$ cat src/rtl/fifo_drain_ctrl.sv
// Read-side drain controller: issues FIFO reads, absorbs 1-cycle read latency, 2-entry skid buffer.
// Optional delivered-word counter enabled by defining FIFO_DRAIN_CNT_EN.
module fifo_drain_ctrl #(
    parameter int unsigned DATA_WIDTH = 8
) (
    input  logic                  clk,
    input  logic                  rst,
    input  logic                  en,
    input  logic                  fifo_empty,
    input  logic [DATA_WIDTH-1:0] fifo_dout,
    output logic                  fifo_rd_en,
    output logic                  m_valid,
    output logic [DATA_WIDTH-1:0] m_data,
    input  logic                  m_ready,
    output logic [15:0]           word_cnt
);

    typedef enum logic [1:0] {
        EMPTY = 2'd0,
        ONE   = 2'd1,
        TWO   = 2'd2
    } state_t;

    state_t                state_q, state_d;
    logic [DATA_WIDTH-1:0] buf0_q, buf0_d;
    logic [DATA_WIDTH-1:0] buf1_q, buf1_d;
    logic                  inflight_q;
    logic [1:0]            buf_cnt;
    logic [2:0]            level;
    logic                  pop;

    assign m_valid = (state_q != EMPTY);
    assign m_data  = buf0_q;
    assign pop     = m_valid && m_ready;

    always_comb begin
        case (state_q)
            ONE:     buf_cnt = 2'd1;
            TWO:     buf_cnt = 2'd2;
            default: buf_cnt = 2'd0;
        endcase
    end

    // Projected occupancy after this edge; pop implies buf_cnt >= 1, so no underflow.
    assign level      = {1'b0, buf_cnt} + {2'b00, inflight_q} - {2'b00, pop};
    assign fifo_rd_en = !rst && en && !fifo_empty && (level < 3'd2);

    always_comb begin
        state_d = state_q;
        buf0_d  = buf0_q;
        buf1_d  = buf1_q;
        case (state_q)
            EMPTY: begin
                if (inflight_q) begin
                    buf0_d  = fifo_dout;
                    state_d = ONE;
                end
            end
            ONE: begin
                case ({inflight_q, pop})
                    2'b10: begin
                        buf1_d  = fifo_dout;
                        state_d = TWO;
                    end
                    2'b01: state_d = EMPTY;
                    2'b11: buf0_d = fifo_dout;
                    default: ;
                endcase
            end
            TWO: begin
                if (pop) begin
                    buf0_d  = buf1_q;
                    state_d = ONE;
                end
            end
            default: state_d = EMPTY;
        endcase
    end

    always_ff @(posedge clk) begin
        if (rst) begin
            state_q    <= EMPTY;
            buf0_q     <= '0;
            buf1_q     <= '0;
            inflight_q <= 1'b0;
        end else begin
            state_q    <= state_d;
            buf0_q     <= buf0_d;
            buf1_q     <= buf1_d;
            inflight_q <= fifo_rd_en;
        end
    end

`ifdef FIFO_DRAIN_CNT_EN
    logic [15:0] cnt_q;

    always_ff @(posedge clk) begin
        if (rst) begin
            cnt_q <= '0;
        end else if (pop) begin
            cnt_q <= cnt_q + 16'd1;
        end
    end

    assign word_cnt = cnt_q;
`else
    assign word_cnt = '0;
`endif

endmodule

$ cat config.mk
export PLATFORM = ihp-sg13g2
export DESIGN_NAME = fifo_drain_ctrl
export DESIGN_NICKNAME = d
export VERILOG_FILES = /design/src/rtl/fifo_drain_ctrl.sv
export SDC_FILE = /design/constraint.sdc
export NUM_CORES = 1
export LEC_CHECK = 0
export BUFFER_PORTS_ARGS = -buffer_cell sg13g2_buf_2
export CAP_MARGIN = 20
export CORE_AREA = 24 24 87 90
export DETAILED_ROUTE_END_ITERATION = 6
export DIE_AREA = 0 0 111 114
export PLACE_DENSITY = 0.8
export SLEW_MARGIN = 25
export SYNTH_ARGS = -nofsm -noshare
export SYNTH_HDL_FRONTEND = slang
export SYNTH_SLANG_ARGS = --single-unit
$ cat constraint.sdc
create_clock -name clk -period 1.2 [get_ports clk]
set_input_delay 0.24 -clock clk [delete_from_list [all_inputs] [get_ports clk]]
set_output_delay 0.24 -clock clk [all_outputs]
set_load 0.01 [all_outputs]
$ cat ihp-sg13g2_excerpts/config.mk
# Some lines of ihp-sg13g2/config.mk
# A value set with ?= is a default, which the design's own settings replace.
export DONT_USE_CELLS += \
sg13g2_lgcp_1 \
sg13g2_sighold \
sg13g2_slgcp_1 \
sg13g2_dfrbp_2
export IO_PLACER_V ?= Metal2
export IO_PLACER_H ?= Metal3
export CORE_MARGIN ?= 17.5
export PLACE_DENSITY ?= 0.65
export MIN_ROUTING_LAYER    ?= Metal2
export MAX_ROUTING_LAYER    ?= Metal5
$ cat ihp-sg13g2_excerpts/tech.lef
# Some lines of ihp-sg13g2/lef/sg13g2_tech.lef
LAYER Metal1
  TYPE ROUTING ;
  DIRECTION HORIZONTAL ;
  PITCH 0.42 ;
  WIDTH 0.16 ;
END Metal1
LAYER Metal2
  TYPE ROUTING ;
  DIRECTION VERTICAL ;
  PITCH 0.48 ;
  WIDTH 0.20 ;
END Metal2
LAYER Metal3
  TYPE ROUTING ;
  DIRECTION HORIZONTAL ;
  PITCH 0.42 ;
  WIDTH 0.20 ;
END Metal3
LAYER Metal4
  TYPE ROUTING ;
  DIRECTION VERTICAL ;
  PITCH 0.48 ;
  WIDTH 0.20 ;
END Metal4
LAYER Metal5
  TYPE ROUTING ;
  DIRECTION HORIZONTAL ;
  PITCH 0.42 ;
  WIDTH 0.20 ;
END Metal5
# Some lines of ihp-sg13g2/lef/sg13g2_stdcell.lef
SITE CoreSite
  CLASS CORE ;
  SIZE 0.48 BY 3.78 ;
END CoreSite
$ cat ihp-sg13g2_excerpts/setRC.tcl
# Some lines of ihp-sg13g2/setRC.tcl
# kohm/um and pF/um, for estimates until the routed wires are extracted.
set_layer_rc -layer Metal2 -resistance 2.53519E-03 -capacitance 1.69121E-04
set_layer_rc -layer Metal3 -resistance 1.54329E-03 -capacitance 1.82832E-04
set_layer_rc -layer Metal4 -resistance 6.31424E-04 -capacitance 1.66454E-04
set_layer_rc -layer Metal5 -resistance 6.84051E-04 -capacitance 8.57431E-05
set_wire_rc -signal -resistance 2.07259E-03 -capacitance 1.73072E-04
set_wire_rc -clock -resistance 2.48603E-03 -capacitance 1.44812E-04
$ cat ihp-sg13g2_excerpts/cells.lib
/* Excerpt of the cell library that the flow read, with its values unchanged. Cells: for some kinds
   of gate, the type with the most total area after synthesis of the first run. It also covers part
   of the worst setup path after layout of the first run. Some of that path's arcs have their delay
   table, in full. Everything else is left out. */
/* ihp-sg13g2/lib/sg13g2_stdcell_typ_1p20V_25C.lib */
library (sg13g2_stdcell_typ_1p20V_25C) {
  delay_model : table_lookup;
  capacitive_load_unit (1,pf);
  leakage_power_unit : "1pW";
  time_unit : "1ns";
  voltage_unit : "1V";
  input_threshold_pct_fall : 50;
  input_threshold_pct_rise : 50;
  nom_temperature : 25;
  nom_voltage : 1.2;
  output_threshold_pct_fall : 50;
  output_threshold_pct_rise : 50;
  slew_lower_threshold_pct_fall : 20;
  slew_lower_threshold_pct_rise : 20;
  slew_upper_threshold_pct_fall : 80;
  slew_upper_threshold_pct_rise : 80;
  operating_conditions (sg13g2_stdcell_typ_1p20V_25C) {
    process : 1;
    temperature : 25;
    voltage : 1.2;
  }
  lu_table_template (TIMING_DELAY_7x7ds1) {
    variable_1 : input_net_transition;
    variable_2 : total_output_net_capacitance;
  }
  cell (sg13g2_a21oi_1) {
    area : 9.072;
    pin (Y) {
      direction : "output";
      function : "!((A1*A2)+B1)";
      max_capacitance : 0.3;
      timing () {
        related_pin : "A2";
        timing_sense : negative_unate;
        timing_type : combinational;
        cell_fall (TIMING_DELAY_7x7ds1) {
          index_1 ("0.0186, 0.0966, 0.174, 0.3294, 0.6408, 1.263, 2.5074");
          index_2 ("0.001, 0.0234, 0.039, 0.0648, 0.108, 0.18, 0.3");
          values ( \
            "0.0437264, 0.138243, 0.202253, 0.307777, 0.484323, 0.777835, 1.26719", \
            "0.0725252, 0.175583, 0.240124, 0.345771, 0.522307, 0.816419, 1.30523", \
            "0.0914559, 0.207923, 0.275062, 0.381905, 0.558629, 0.85247, 1.34211", \
            "0.117786, 0.261257, 0.336195, 0.449849, 0.629933, 0.924408, 1.41415", \
            "0.153592, 0.344823, 0.436272, 0.566693, 0.762833, 1.06775, 1.55973", \
            "0.200996, 0.46861, 0.587389, 0.752247, 0.983912, 1.32493, 1.84301", \
            "0.265774, 0.637842, 0.805929, 1.027, 1.32473, 1.73945, 2.33171" \
          );
        }
      }
    }
    pin (A1) {
      direction : "input";
      capacitance : 0.00301392;
    }
    pin (A2) {
      direction : "input";
      capacitance : 0.00304949;
    }
    pin (B1) {
      direction : "input";
      capacitance : 0.00287829;
    }
  }
  cell (sg13g2_dfrbpq_1) {
    area : 48.9888;
    cell_leakage_power : 510.516;
    pin (Q) {
      direction : "output";
      function : "IQ";
      max_capacitance : 0.3;
      timing () {
        related_pin : "CLK";
        timing_sense : non_unate;
        timing_type : rising_edge;
        cell_rise (TIMING_DELAY_7x7ds1) {
          index_1 ("0.0186, 0.0966, 0.174, 0.3294, 0.6408, 1.263, 2.5074");
          index_2 ("0.001, 0.0234, 0.039, 0.0648, 0.108, 0.18, 0.3");
          values ( \
            "0.156312, 0.221556, 0.264872, 0.336742, 0.456284, 0.655461, 0.98727", \
            "0.193883, 0.259702, 0.303134, 0.374646, 0.494267, 0.693571, 1.02603", \
            "0.219552, 0.28525, 0.328671, 0.400172, 0.519756, 0.718981, 1.05283", \
            "0.258003, 0.323679, 0.367198, 0.438686, 0.558207, 0.75734, 1.0894", \
            "0.313349, 0.378983, 0.422406, 0.494019, 0.613563, 0.812697, 1.14462", \
            "0.389671, 0.455303, 0.498808, 0.570266, 0.689911, 0.889149, 1.22102", \
            "0.492522, 0.55849, 0.601935, 0.673454, 0.793027, 0.992345, 1.32417" \
          );
        }
      }
    }
    pin (CLK) {
      direction : "input";
      capacitance : 0.00276968;
    }
    pin (D) {
      direction : "input";
      capacitance : 0.00141962;
    }
    pin (RESET_B) {
      direction : "input";
      capacitance : 0.00508666;
    }
    ff (IQ,IQN) {
      clear : "RESET_B'";
      clocked_on : "CLK";
      next_state : "D";
    }
  }
  cell (sg13g2_mux2_1) {
    area : 18.144;
    cell_leakage_power : 246.339;
    pin (X) {
      direction : "output";
      function : "(!S*A0)+(S*A1)";
      max_capacitance : 0.3;
      timing () {
        related_pin : "A0";
        timing_sense : positive_unate;
        timing_type : combinational;
        cell_rise (TIMING_DELAY_7x7ds1) {
          index_1 ("0.0186, 0.0966, 0.174, 0.3294, 0.6408, 1.263, 2.5074");
          index_2 ("0.001, 0.0234, 0.039, 0.0648, 0.108, 0.18, 0.3");
          values ( \
            "0.0777625, 0.147273, 0.190965, 0.26268, 0.382368, 0.581847, 0.913768", \
            "0.112718, 0.182556, 0.226343, 0.298075, 0.417865, 0.617136, 0.948978", \
            "0.136505, 0.207222, 0.25115, 0.32316, 0.442973, 0.642231, 0.974335", \
            "0.170835, 0.242963, 0.286643, 0.35909, 0.479003, 0.678387, 1.01013", \
            "0.218396, 0.296652, 0.339802, 0.411553, 0.53116, 0.730301, 1.06282", \
            "0.278558, 0.370748, 0.41202, 0.483438, 0.602774, 0.802315, 1.13396", \
            "0.350312, 0.463567, 0.511556, 0.583101, 0.703297, 0.902573, 1.23461" \
          );
        }
      }
    }
    pin (A0) {
      direction : "input";
      capacitance : 0.00278055;
    }
    pin (A1) {
      direction : "input";
      capacitance : 0.00288461;
    }
    pin (S) {
      direction : "input";
      capacitance : 0.00505031;
    }
  }
  cell (sg13g2_nand2_1) {
    area : 7.2576;
    cell_leakage_power : 81.2456;
    pin (Y) {
      direction : "output";
      function : "!(A*B)";
      max_capacitance : 0.3;
    }
    pin (A) {
      direction : "input";
      capacitance : 0.00288593;
    }
    pin (B) {
      direction : "input";
      capacitance : 0.00297812;
    }
  }
}
Cells and area after synthesis of the first run, for the excerpt's cell types
Cells by type: dfrbpq_1 (number 19, area 930.8 um^2); mux2_1 (number 17, area 308.4 um^2); nand2_1 (number 18, area 130.6 um^2); a21oi_1 (number 13, area 117.9 um^2); types not in the excerpt (15) (number 48, area 420.9 um^2); all cells (number 115, area 1908.7 um^2).

Worst setup path after layout of the first run, arc by arc
Extracted parasitics: loads include the wires, and delays are computed at the effective capacitance, not at the whole load.

Kind: register to output. Launch clock arrival: 0.1986 ns.

Arcs: dfrbpq_1 (pins CLK -> Q, edge in and out rise -> rise, wire delay to the input 0.0000 ns, input transition 0.0664 ns, fanout 5, output load 0.0218 pF, arc delay 0.2402 ns, output arrival 0.4388 ns); nor2b_1 (pins B_N -> Y, edge in and out rise -> rise, wire delay to the input 0.0002 ns, input transition 0.0958 ns, fanout 1, output load 0.0040 pF, arc delay 0.1229 ns, output arrival 0.5620 ns); mux2_1 (pins A0 -> X, edge in and out rise -> rise, wire delay to the input 0.0000 ns, input transition 0.0580 ns, fanout 2, output load 0.0088 pF, arc delay 0.1196 ns, output arrival 0.6817 ns); a21oi_1 (pins A2 -> Y, edge in and out rise -> fall, wire delay to the input 0.0001 ns, input transition 0.0535 ns, fanout 1, output load 0.0044 pF, arc delay 0.0713 ns, output arrival 0.7530 ns); buf_2 (pins A -> X, edge in and out fall -> fall, wire delay to the input 0.0001 ns, input transition 0.0538 ns, fanout 1, output load 0.0134 pF, arc delay 0.0942 ns, output arrival 0.8473 ns).

Data arrival time: 0.8475 ns. Data required time: 0.9600 ns. Path slack: 0.1125 ns.

==> run metrics, run 1 <==
part of the power in registers 72.5%; Metal3 usage in global routing 6.42%; busiest layer in global routing Metal2; NetSw 204 µW; # diodes 0; fmax 920 MHz; initial antenna violation count 0; register area share after synthesis 48.8%; CTS H-Tree Depth 2; full die area 0.0127 mm²; I/O pin count 39; GRT overflow 0; Worst path top cell family by delay flip-flops; Routed wire per std cell 23.1 µm; r2r setup slk 0.15 ns; Die Wd 111 µm; Slew @ Worst Pin 0.180 ns; first-pass GRT wire length 5340 µm; Synth area leaders dfrbpq_1 (49%), mux2_1 (16%), nand2_1 (6.8%); pre-CTS setup slack 0.0926 ns; Critical Path AT 0.85 ns; Most used DFF post-synth dfrbpq_1; final hold vios 0; Hold Path Stages 2; later-pin clock latency in the skew report 0.20 ns; count leader, synth dfrbpq_1; core outline area 0.00380 mm²; final wirelength 3690 µm; drt pass-1 iters 4; fraction of layout cells with a size suffix above 1 20.6%; Root Driver buf_2; combinational power share 8.5%; Worst Path Required 0.96 ns; Metal4 usage in global routing 0%; synth warn 1; Largest stage delay, worst path 0.24 ns; 1st-iter DRT viols 44; Hold/Removal Path Class in2reg; Internal Power 1.00 mW; most common library cells after synthesis dfrbpq_1 (19), nand2_1 (18), buf_1 (17), mux2_1 (17), a21oi_1 (13); clk sinks 19; CP max-delay cell dfrbpq_1; Setup WS post-layout 0.113 ns; vias in the first global route 779; Seq cells post-synth 19; clk slew on worst S/H paths 0.07 ns; Switching Share 16.9%; vias per std cell 4.87; reg-to-reg critical path endpoint m_data[4]$_SDFFE_PP0P_; hold_buf cts 0; # fillers 210; port bufs 22; fin crit period 1.09 ns; pin count of the biggest net entering global routing 9; Slew Viols, Final 0; mapped cell area 0.00191 mm²; pins over their fanout limit 0; LEAKAGE 104 nW; DP HPWL 3040 µm; vias 779; grt Metal2 use 10.6%; Final nets 174; Well Taps 0; worst path bufs/invs 1; Final Cycle Share 90.6%; CTS tree built; Worst Min Path Start rst; Max Fanout on Critical Path 5; slew margin rel. 92.8%; dominant cell type by area after synthesis dfrbpq_1; reg2reg start inflight_q$_SDFF_PP0_; area occupied by multi-input gates 782 µm²; DRC 0; register area 934 µm²; Setup violations, final 0; run status finished clean; Chip Height 114 µm; Setup crit start kind flip-flop; Post-DRT Antenna Nets 0; routability cong. 0.552; FF-to-FF path depth 5; Post CTS Setup Buffer Count 0; Worst Hold Slack 0.210 ns; worst-path cell chain nor2b_1 > mux2_1 > a21oi_1 > buf_2; worst vdd ir 2500 µV; Initial Util 50.2%; Worst Skew 0.0104 ns; maxcap violations 0; hold path endpoint state_q[1]$_SDFFE_PP0P_; Gate Count Post-Synth 115; pwr dens 531 mW/mm²; Rows 16; post-synth cell types 19; WS Path Type reg2out; Tot GR Track Use 4.12%; clock buffer depth 2; area grow syn2layout 19.0%; Critical Path Sink Type output port; TritonCTS Buffers 5; setup_tns 0 ns; unrepaired setup endpoints after global routing false; post-synth top area share 48.8%; Post-Syn Area per Cell 16.6 µm²; clock share of power 19.0%; post-CTS sizing 0
==> worst max path at each step <==
stage,start,to,slack (ns),cells after the start
after detailed placement,m_ready,m_data[1]$_SDFFE_PP0P_,0.09,6
after global routing,inflight_q$_SDFF_PP0_,fifo_rd_en,0.02,4
final,inflight_q$_SDFF_PP0_,fifo_rd_en,0.11,4
after floorplan,m_ready,m_data[0]$_SDFFE_PP0P_,0.32,5
after CTS,state_q[1]$_SDFFE_PP0P_,fifo_rd_en,0.05,4
after global placement,m_ready,m_data[4]$_SDFFE_PP0P_,0.15,6
==> sequential cells by signal, indices dropped and copies added (netlist names) <==
| signal | cells |
|---|---|
| buf1_q | 8 |
| inflight_q | 1 |
| m_data | 8 |
| state_q | 2 |
==> metrics by stage <==
step | cells | utilization (%) | total power [mW] | instance area (µm²)
after floorplan | 148 | - | 0.964 | 2150
after global placement | 154 | 58.3 | 0.984 | 2220
after detailed placement | 154 | 58.3 | 0.988 | 2220
after CTS | 160 | 59.6 | 1.21 | 2270
after global routing | 160 | 59.7 | 1.25 | 2270
final | 160 | 59.7 | 1.21 | 2270
==> per-layer routing <==
metal	part of all wire, %	wire length (µm)
Metal2	54	1990
Metal5	0	0
Metal4	0.70	26
Metal3	45	1670
==> worst reg2reg max path, stage by stage, from the launching register on <==
cell and delay, ns:
dfrbpq_1 0.24, nor2b_2 0.17, a22oi_1 0.10, buf_2 0.15, mux2_1 0.15, nor2b_1 0.10
==> power by group through the flow <==
stage	sequential, mW	clock [mW]	combinational (mW)
after floorplan	0.889	0	0.0754
after global placement	0.888	0	0.0958
after detailed placement	0.889	0	0.0987
after CTS	0.874	0.234	0.0989
after global routing	0.874	0.257	0.114
final	0.874	0.229	0.103
==> cells in the final DEF, fill, tap and decap left out <==
master,Yosys,routed
buf_1,17,3
dfrbpq_1,19,17
or2_1,2,2
tiehi,1,19
dfrbpq_2,0,2
nor2b_2,1,1
a22oi_1,1,1
tielo,1,16
buf_4,3,1
or2_2,1,1
nand2_1,18,18
nand2b_1,3,3
buf_2,1,28
inv_1,1,2
a21oi_1,13,13
and2_1,1,1
nor2b_1,12,12
nor3_1,1,1
o21ai_1,2,2
mux2_1,17,17
==> cells by family (layout without fill, tap and decap cells) <==
logic type	count (synthesis)	in the layout	synth area share, %
AOI/OAI and AO/OA	16	16	7.70
buffers and inverters	22	34	9.51
DFF	19	19	48.8
muxes	17	17	16.2
other	2	35	0.760
and+or+nand+nor	39	39	17.1
==> cell type report <==
cell class              count  area share, %
clock buffers               5           2.00
clock inverters             1          0.240
inverters                   1          0.240
multi-input cells          72           34.4
flip-flops and latches     19           41.1
tie cells                  35           11.2
repair buffers             27           10.8
No activity file was read; power rests on OpenSTA's default activity.
==> inputs of run 2 (changes only) <==
Settings changed: CELL_PAD_IN_SITES_DETAIL_PLACEMENT from default to 1, CELL_PAD_IN_SITES_GLOBAL_PLACEMENT from default to 1, CORE_AREA 24 24 87 90 to default, CORE_MARGIN from default to 24, CORE_UTILIZATION from default to 39, DIE_AREA 0 0 111 114 to default, PLACE_DENSITY 0.8 to 0.82.
==> run 2 against run 1 <==
Compared with the run above:
- setup slack worse by 0.031 ns
- clock skew is 0.0085 ns lower
- critical path depth is 1 higher
- utilization is 7.4 points lower
==> run metrics, run 2 (synthesis results as in run 1) <==
run status finished clean; maxcap violations 0 (unchanged); cell count after placement 155 (+0.65%); Slew @ Worst Pin 0.174 ns (-0.00608 ns); # diodes 0 (unchanged); CTS tree built; final hold vios 0 (unchanged); Final Non-Filler Cells 164 (+2.5%); Tot GR Track Use 4.22% (+0.10 points); NetSw 207 µW (+1.6%); CTS H-Tree Depth 2 (unchanged); Metal4 wire len 137 µm (+430%); Setup crit start kind flip-flop; Critical Path Sink Type output port; Slew Viols, Final 0 (unchanged); routability cong. 0.499 (-9.5%); first-pass GRT wire length 6270 µm (+17%); slew margin rel. 93.1% (+0.24 points); DRC 0 (unchanged); wl on Metal2 2300 µm (+15%); Critical Path AT 0.88 ns (+0.03 ns); Final Cycle Share 93.2% (+2.6 points); vias per std cell 4.96 (+1.8%); Initial Util 42.7% (-7.5 points); part of the power in registers 68.2% (-4.3 points); Die Wd 118 µm (+6.3%); Worst Skew 0.00184 ns (-0.00853 ns); Setup violations, final 0 (unchanged); reg2reg start inflight_q$_SDFF_PP0_; worst vdd ir 2100 µV (-16%); later-pin clock latency in the skew report 0.19 ns (about the same); Worst Path Required 0.96 ns (about the same); WS Path Type reg2out; drt pass-1 iters 4 (unchanged); pin count of the biggest net entering global routing 9 (unchanged); total power 1.29 mW (+6.7%); TritonCTS Buffers 5 (unchanged); Chip Height 118 µm (+3.5%); port bufs 22 (unchanged); clk sinks 19 (unchanged); initial antenna violation count 0 (unchanged); clock buffer depth 2 (unchanged); clk slew on worst S/H paths 0.04 ns (-0.03 ns); r2r setup slk 0.17 ns (+0.02 ns); DP HPWL 3360 µm (+11%); LEAKAGE 126 nW (+21%); GRT overflow 0 (unchanged); Metal3 WL 1720 µm (+3.1%); Switching Share 16.1% (-0.81 points); reg-to-reg critical path endpoint m_data[5]$_SDFFE_PP0P_; Final nets 178 (+2.3%); Well Taps 0 (unchanged); Worst Setup EP fifo_rd_en; fraction of layout cells with a size suffix above 1 20.7% (+0.11 points); I/O pin count 39 (unchanged); core outline area 0.00447 mm² (+18%); pins over their fanout limit 0 (unchanged); final wirelength 4160 µm (+13%); fmax 894 MHz (-2.8%); Post-DRT Antenna Nets 0 (unchanged); full die area 0.0139 mm² (+10%); hold_buf cts 0 (unchanged); Root Driver buf_4; combinational power share 8.4% (about the same); Routed wire per std cell 25.4 µm (+10%); fin crit period 1.12 ns (+0.0314 ns); Internal Power 1.08 mW (+7.7%); vias 813 (+4.4%); Hold/Removal Path Class in2reg; Rows 17 (+1); 1st-iter DRT viols 25 (-43%); Max Fanout on Critical Path 5 (unchanged); clock share of power 23.3% (+4.3 points); most common cell after layout, fill and taps aside buf_2; pwr dens 550 mW/mm² (+3.5%); setup_tns 0 ns (unchanged); vias in the first global route 869 (+12%); CP startpoint state_q[0]$_SDFFE_PP0P_; FF-to-FF path depth 5 (unchanged); Worst Hold Slack 0.193 ns (-0.0169 ns); most frequent cells in the layout buf_2 (23), tiehi (19), nand2_1 (18), mux2_1 (17), dfrbpq_1 (17); area grow syn2layout 22.7%
-- run 2: timing repair --
action,CTS,global route
pin swaps,0,1
gates resized for setup,3,2
cloned,0,0
setup buffers,0,3
setup endpoints to repair,1,1
-- run 2: per-stage QoR --
stage	setup slack [ns]	area [µm²]	utilization (%)
4_1_cts	0.0258	2300	51.4
3_3_place_gp	0.139	2220	49.6
3_5_place_dp	0.103	2220	49.6
2_1_floorplan	0.316	2150	-
6_report	0.0811	2340	52.4
5_1_grt	-0.00222	2340	52.4
-- run 2: how the worst min path moves through the flow --
stage / startpoint / end / slack, ns / cells past startpoint
floorplan: buf1_q[0]$_SDFFE_PP0P_ / buf1_q[0]$_SDFFE_PP0P_ / 0.27 / 2
global placement: buf1_q[7]$_SDFFE_PP0P_ / buf1_q[7]$_SDFFE_PP0P_ / 0.28 / 2
detailed placement: buf1_q[5]$_SDFFE_PP0P_ / buf1_q[5]$_SDFFE_PP0P_ / 0.29 / 2
CTS: rst / buf1_q[7]$_SDFFE_PP0P_ / 0.19 / 2
global route: rst / buf1_q[7]$_SDFFE_PP0P_ / 0.19 / 2
finish: rst / buf1_q[7]$_SDFFE_PP0P_ / 0.19 / 2
-- run 2: routing by layer --
metal | up-vias | track usage, % | share of wire [%]
Metal1 | 443 | - | -
Metal3 | 18 | 6.12 | 41
Metal4 | 0 | 0 | 3.3
Metal5 | - | 0 | 0
Metal2 | 352 | 11.4 | 55
-- run 2: power groups by stage --
stage,logic [mW],registers [mW],clock network (mW)
after floorplan,0.0754,0.889,0
after global placement,0.0971,0.889,0
after detailed placement,0.100,0.889,0
after CTS,0.101,0.880,0.311
after global routing,0.122,0.879,0.342
final,0.108,0.879,0.301
-- run 2: area by class of cell --
class | instances | area, µm²
repair buffers | 31 | 283
inverters | 1 | 5.44
flip-flops and latches | 19 | 934
tie cells | 35 | 254
multi-input cells | 72 | 787
clock buffers | 5 | 72.6
fillers | 326 | 2130
clock inverters | 1 | 5.44
-- run 2: worst max-delay path, stage by stage, from the launching register on --
cell and delay [ns]:
dfrbpq_2 0.20, nand2b_2 0.13, buf_8 0.10, o21ai_1 0.12, a21oi_1 0.05, buf_2 0.09
==> inputs of run 3 (changes only) <==
Settings changed: CORE_UTILIZATION 39 to 35, CTS_CLUSTER_DIAMETER from default to 40, PLACE_DENSITY 0.82 to 0.75.
==> run 3 against run 2 <==
Compared with the run above:
- non-clock buffer count shrank 2
- sequential share of layout area grew 0.49 points
- utilization shrank 6.1 points
- clock power is essentially flat
- critical path type unchanged
- critical path depth shrank 2
- final cell count shrank 1.2%
- wire length shrank 8.1%
- sequential power is essentially flat
- sequential cell count is the same
- critical endpoint unchanged
- cell area shrank 1.4%
- highest routed layer is now Metal3
==> run metrics, run 3 (synthesis results as in run 1) <==
vias in the first global route 899 (+3.5%); most common cell after layout, fill and taps aside buf_2; Slew Viols, Final 0 (unchanged); GRT overflow 0 (unchanged); Post-DRT Antenna Nets 0 (unchanged); routability cong. 0.495 (-0.92%); Setup crit start kind flip-flop; pin count of the biggest net entering global routing 9 (unchanged); fmax 923 MHz (+3.2%); busiest layer in global routing Metal2; Worst Hold Slack 0.230 ns (+0.0366 ns); clk slew on worst S/H paths 0.04 ns (about the same); pwr dens 555 mW/mm² (+1.0%); Chip Height 122 µm (+3.3%); r2r setup slk 0.18 ns (about the same); final wirelength 3820 µm (-8.1%); Worst Skew 0.00626 ns (+0.00443 ns); Metal3 usage in global routing 6.85% (+0.73 points); Setup WS post-layout 0.116 ns (+0.0350 ns); Routed wire per std cell 23.6 µm (-7.0%); # diodes 0 (unchanged); WS Path Type reg2out; CTS tree built; fin crit period 1.08 ns (-0.0350 ns); pins over their fanout limit 0 (unchanged); Well Taps 0 (unchanged); Metal4 usage in global routing 0% (unchanged); Final Cycle Share 90.3% (-2.9 points); reg2reg start inflight_q$_SDFF_PP0_; grt Metal2 use 8.41% (-3.0 points); first-pass GRT wire length 5860 µm (-6.6%); Final nets 176 (-1.1%); clock buffer depth 2 (unchanged); Root Driver buf_4; DRC 0 (unchanged); wl on Metal2 1930 µm (-16%); cell count after placement 156 (+0.65%); Final Util 46.2% (-6.1 points); Critical Path Sink Type output port; DP HPWL 3130 µm (-6.9%); Tot GR Track Use 3.77% (-0.44 points); Slew @ Worst Pin 0.185 ns (+0.0116 ns); Critical Path AT 0.84 ns (-0.04 ns); Rows 18 (+1); slew margin rel. 92.6% (-0.46 points); full die area 0.0148 mm² (+6.7%); Area after DPL 0.00222 mm² (+0.33%); Worst Setup EP fifo_rd_en; Worst Path Required 0.96 ns (about the same); port bufs 22 (unchanged); Setup violations, final 0 (unchanged); pre-CTS setup slack 0.128 ns (+0.0250 ns); Metal3 WL 1890 µm (+9.8%); setup_tns 0 ns (unchanged); Die Wd 122 µm (+3.3%); area grow syn2layout 21.0%; Metal4 wire len 0 µm (-100%); I/O pin count 39 (unchanged); 1st-iter DRT viols 27 (+8.0%); maxcap violations 0 (unchanged); LEAKAGE 160 nW (+27%); clk sinks 19 (unchanged); run status finished clean; Final Non-Filler Cells 162 (-1.2%); final instance area 0.00231 mm² (-1.4%); CTS H-Tree Depth 2 (unchanged); worst vdd ir 2200 µV (+4.5%); vias per std cell 4.73 (-4.6%); total power 1.28 mW (-0.37%); initial antenna violation count 0 (unchanged); Hold/Removal Path Class in2reg; Max Fanout on Critical Path 7 (+2); most frequent cells in the layout buf_2 (23), tiehi (19), nand2_1 (18), dfrbpq_1 (18), mux2_1 (17); FF-to-FF path depth 5 (unchanged); vias 766 (-5.8%); CP startpoint state_q[1]$_SDFFE_PP0P_; reg-to-reg critical path endpoint m_data[0]$_SDFFE_PP0P_; later-pin clock latency in the skew report 0.19 ns (about the same); core outline area 0.00500 mm² (+12%); TritonCTS Buffers 5 (unchanged); drt pass-1 iters 2 (-2); Initial Util 38.2% (-4.5 points); fraction of layout cells with a size suffix above 1 19.8% (-0.98 points); unrepaired setup endpoints after global routing false; final hold vios 0 (unchanged)
==> run 3: cell types whose count changed in the layout (fill, tap and decap cells not counted), sizes merged <==
cell / previous run / this run
buf: 36 / 34
==> run 3: worst min path at each step <==
stage | cells past startpoint | startpoint | slack (ns) | end
after floorplan | 2 | buf1_q[0]$_SDFFE_PP0P_ | 0.27 | buf1_q[0]$_SDFFE_PP0P_
after global placement | 2 | buf1_q[7]$_SDFFE_PP0P_ | 0.28 | buf1_q[7]$_SDFFE_PP0P_
after detailed placement | 2 | buf1_q[0]$_SDFFE_PP0P_ | 0.29 | buf1_q[0]$_SDFFE_PP0P_
after CTS | 3 | fifo_dout[5] | 0.23 | buf1_q[5]$_SDFFE_PP0P_
after global routing | 2 | rst | 0.23 | buf1_q[0]$_SDFFE_PP0P_
final | 3 | fifo_dout[5] | 0.23 | buf1_q[5]$_SDFFE_PP0P_
==> run 3: report_power, final <==
group	internal [mW]	switching [mW]	total, mW
Clock	0.156	0.145	0.300
Combinational	0.0501	0.0533	0.103
Sequential	0.873	0.00636	0.879
==> run 3: metal layers <==
layer | vias to the layer above | share of wire [%]
Metal1 | 438 | -
Metal2 | 328 | 51
Metal3 | 0 | 49
Metal4 | 0 | 0
Metal5 | - | 0
==> run 3: what timing repair did <==
action,in CTS,in global routing
setup endpoints to repair,0,1
hold buffers,0,0
resized for setup,0,2
setup buffers,0,0
==> run 3: cell type report <==
type / count / area (µm²)
clock buffer: 5 / 72.6
clock inverter: 1 / 5.44
fill: 372 / 2690
inverter: 1 / 5.44
multi-input combinational: 72 / 787
sequential: 19 / 933
tie: 35 / 254
timing repair buffer: 29 / 252
==> run 3: worst max-delay path: stages, from the launching register on <==
cell      delay [ns]
dfrbpq_1        0.27
mux2_1          0.21
a21oi_1         0.08
buf_2           0.10
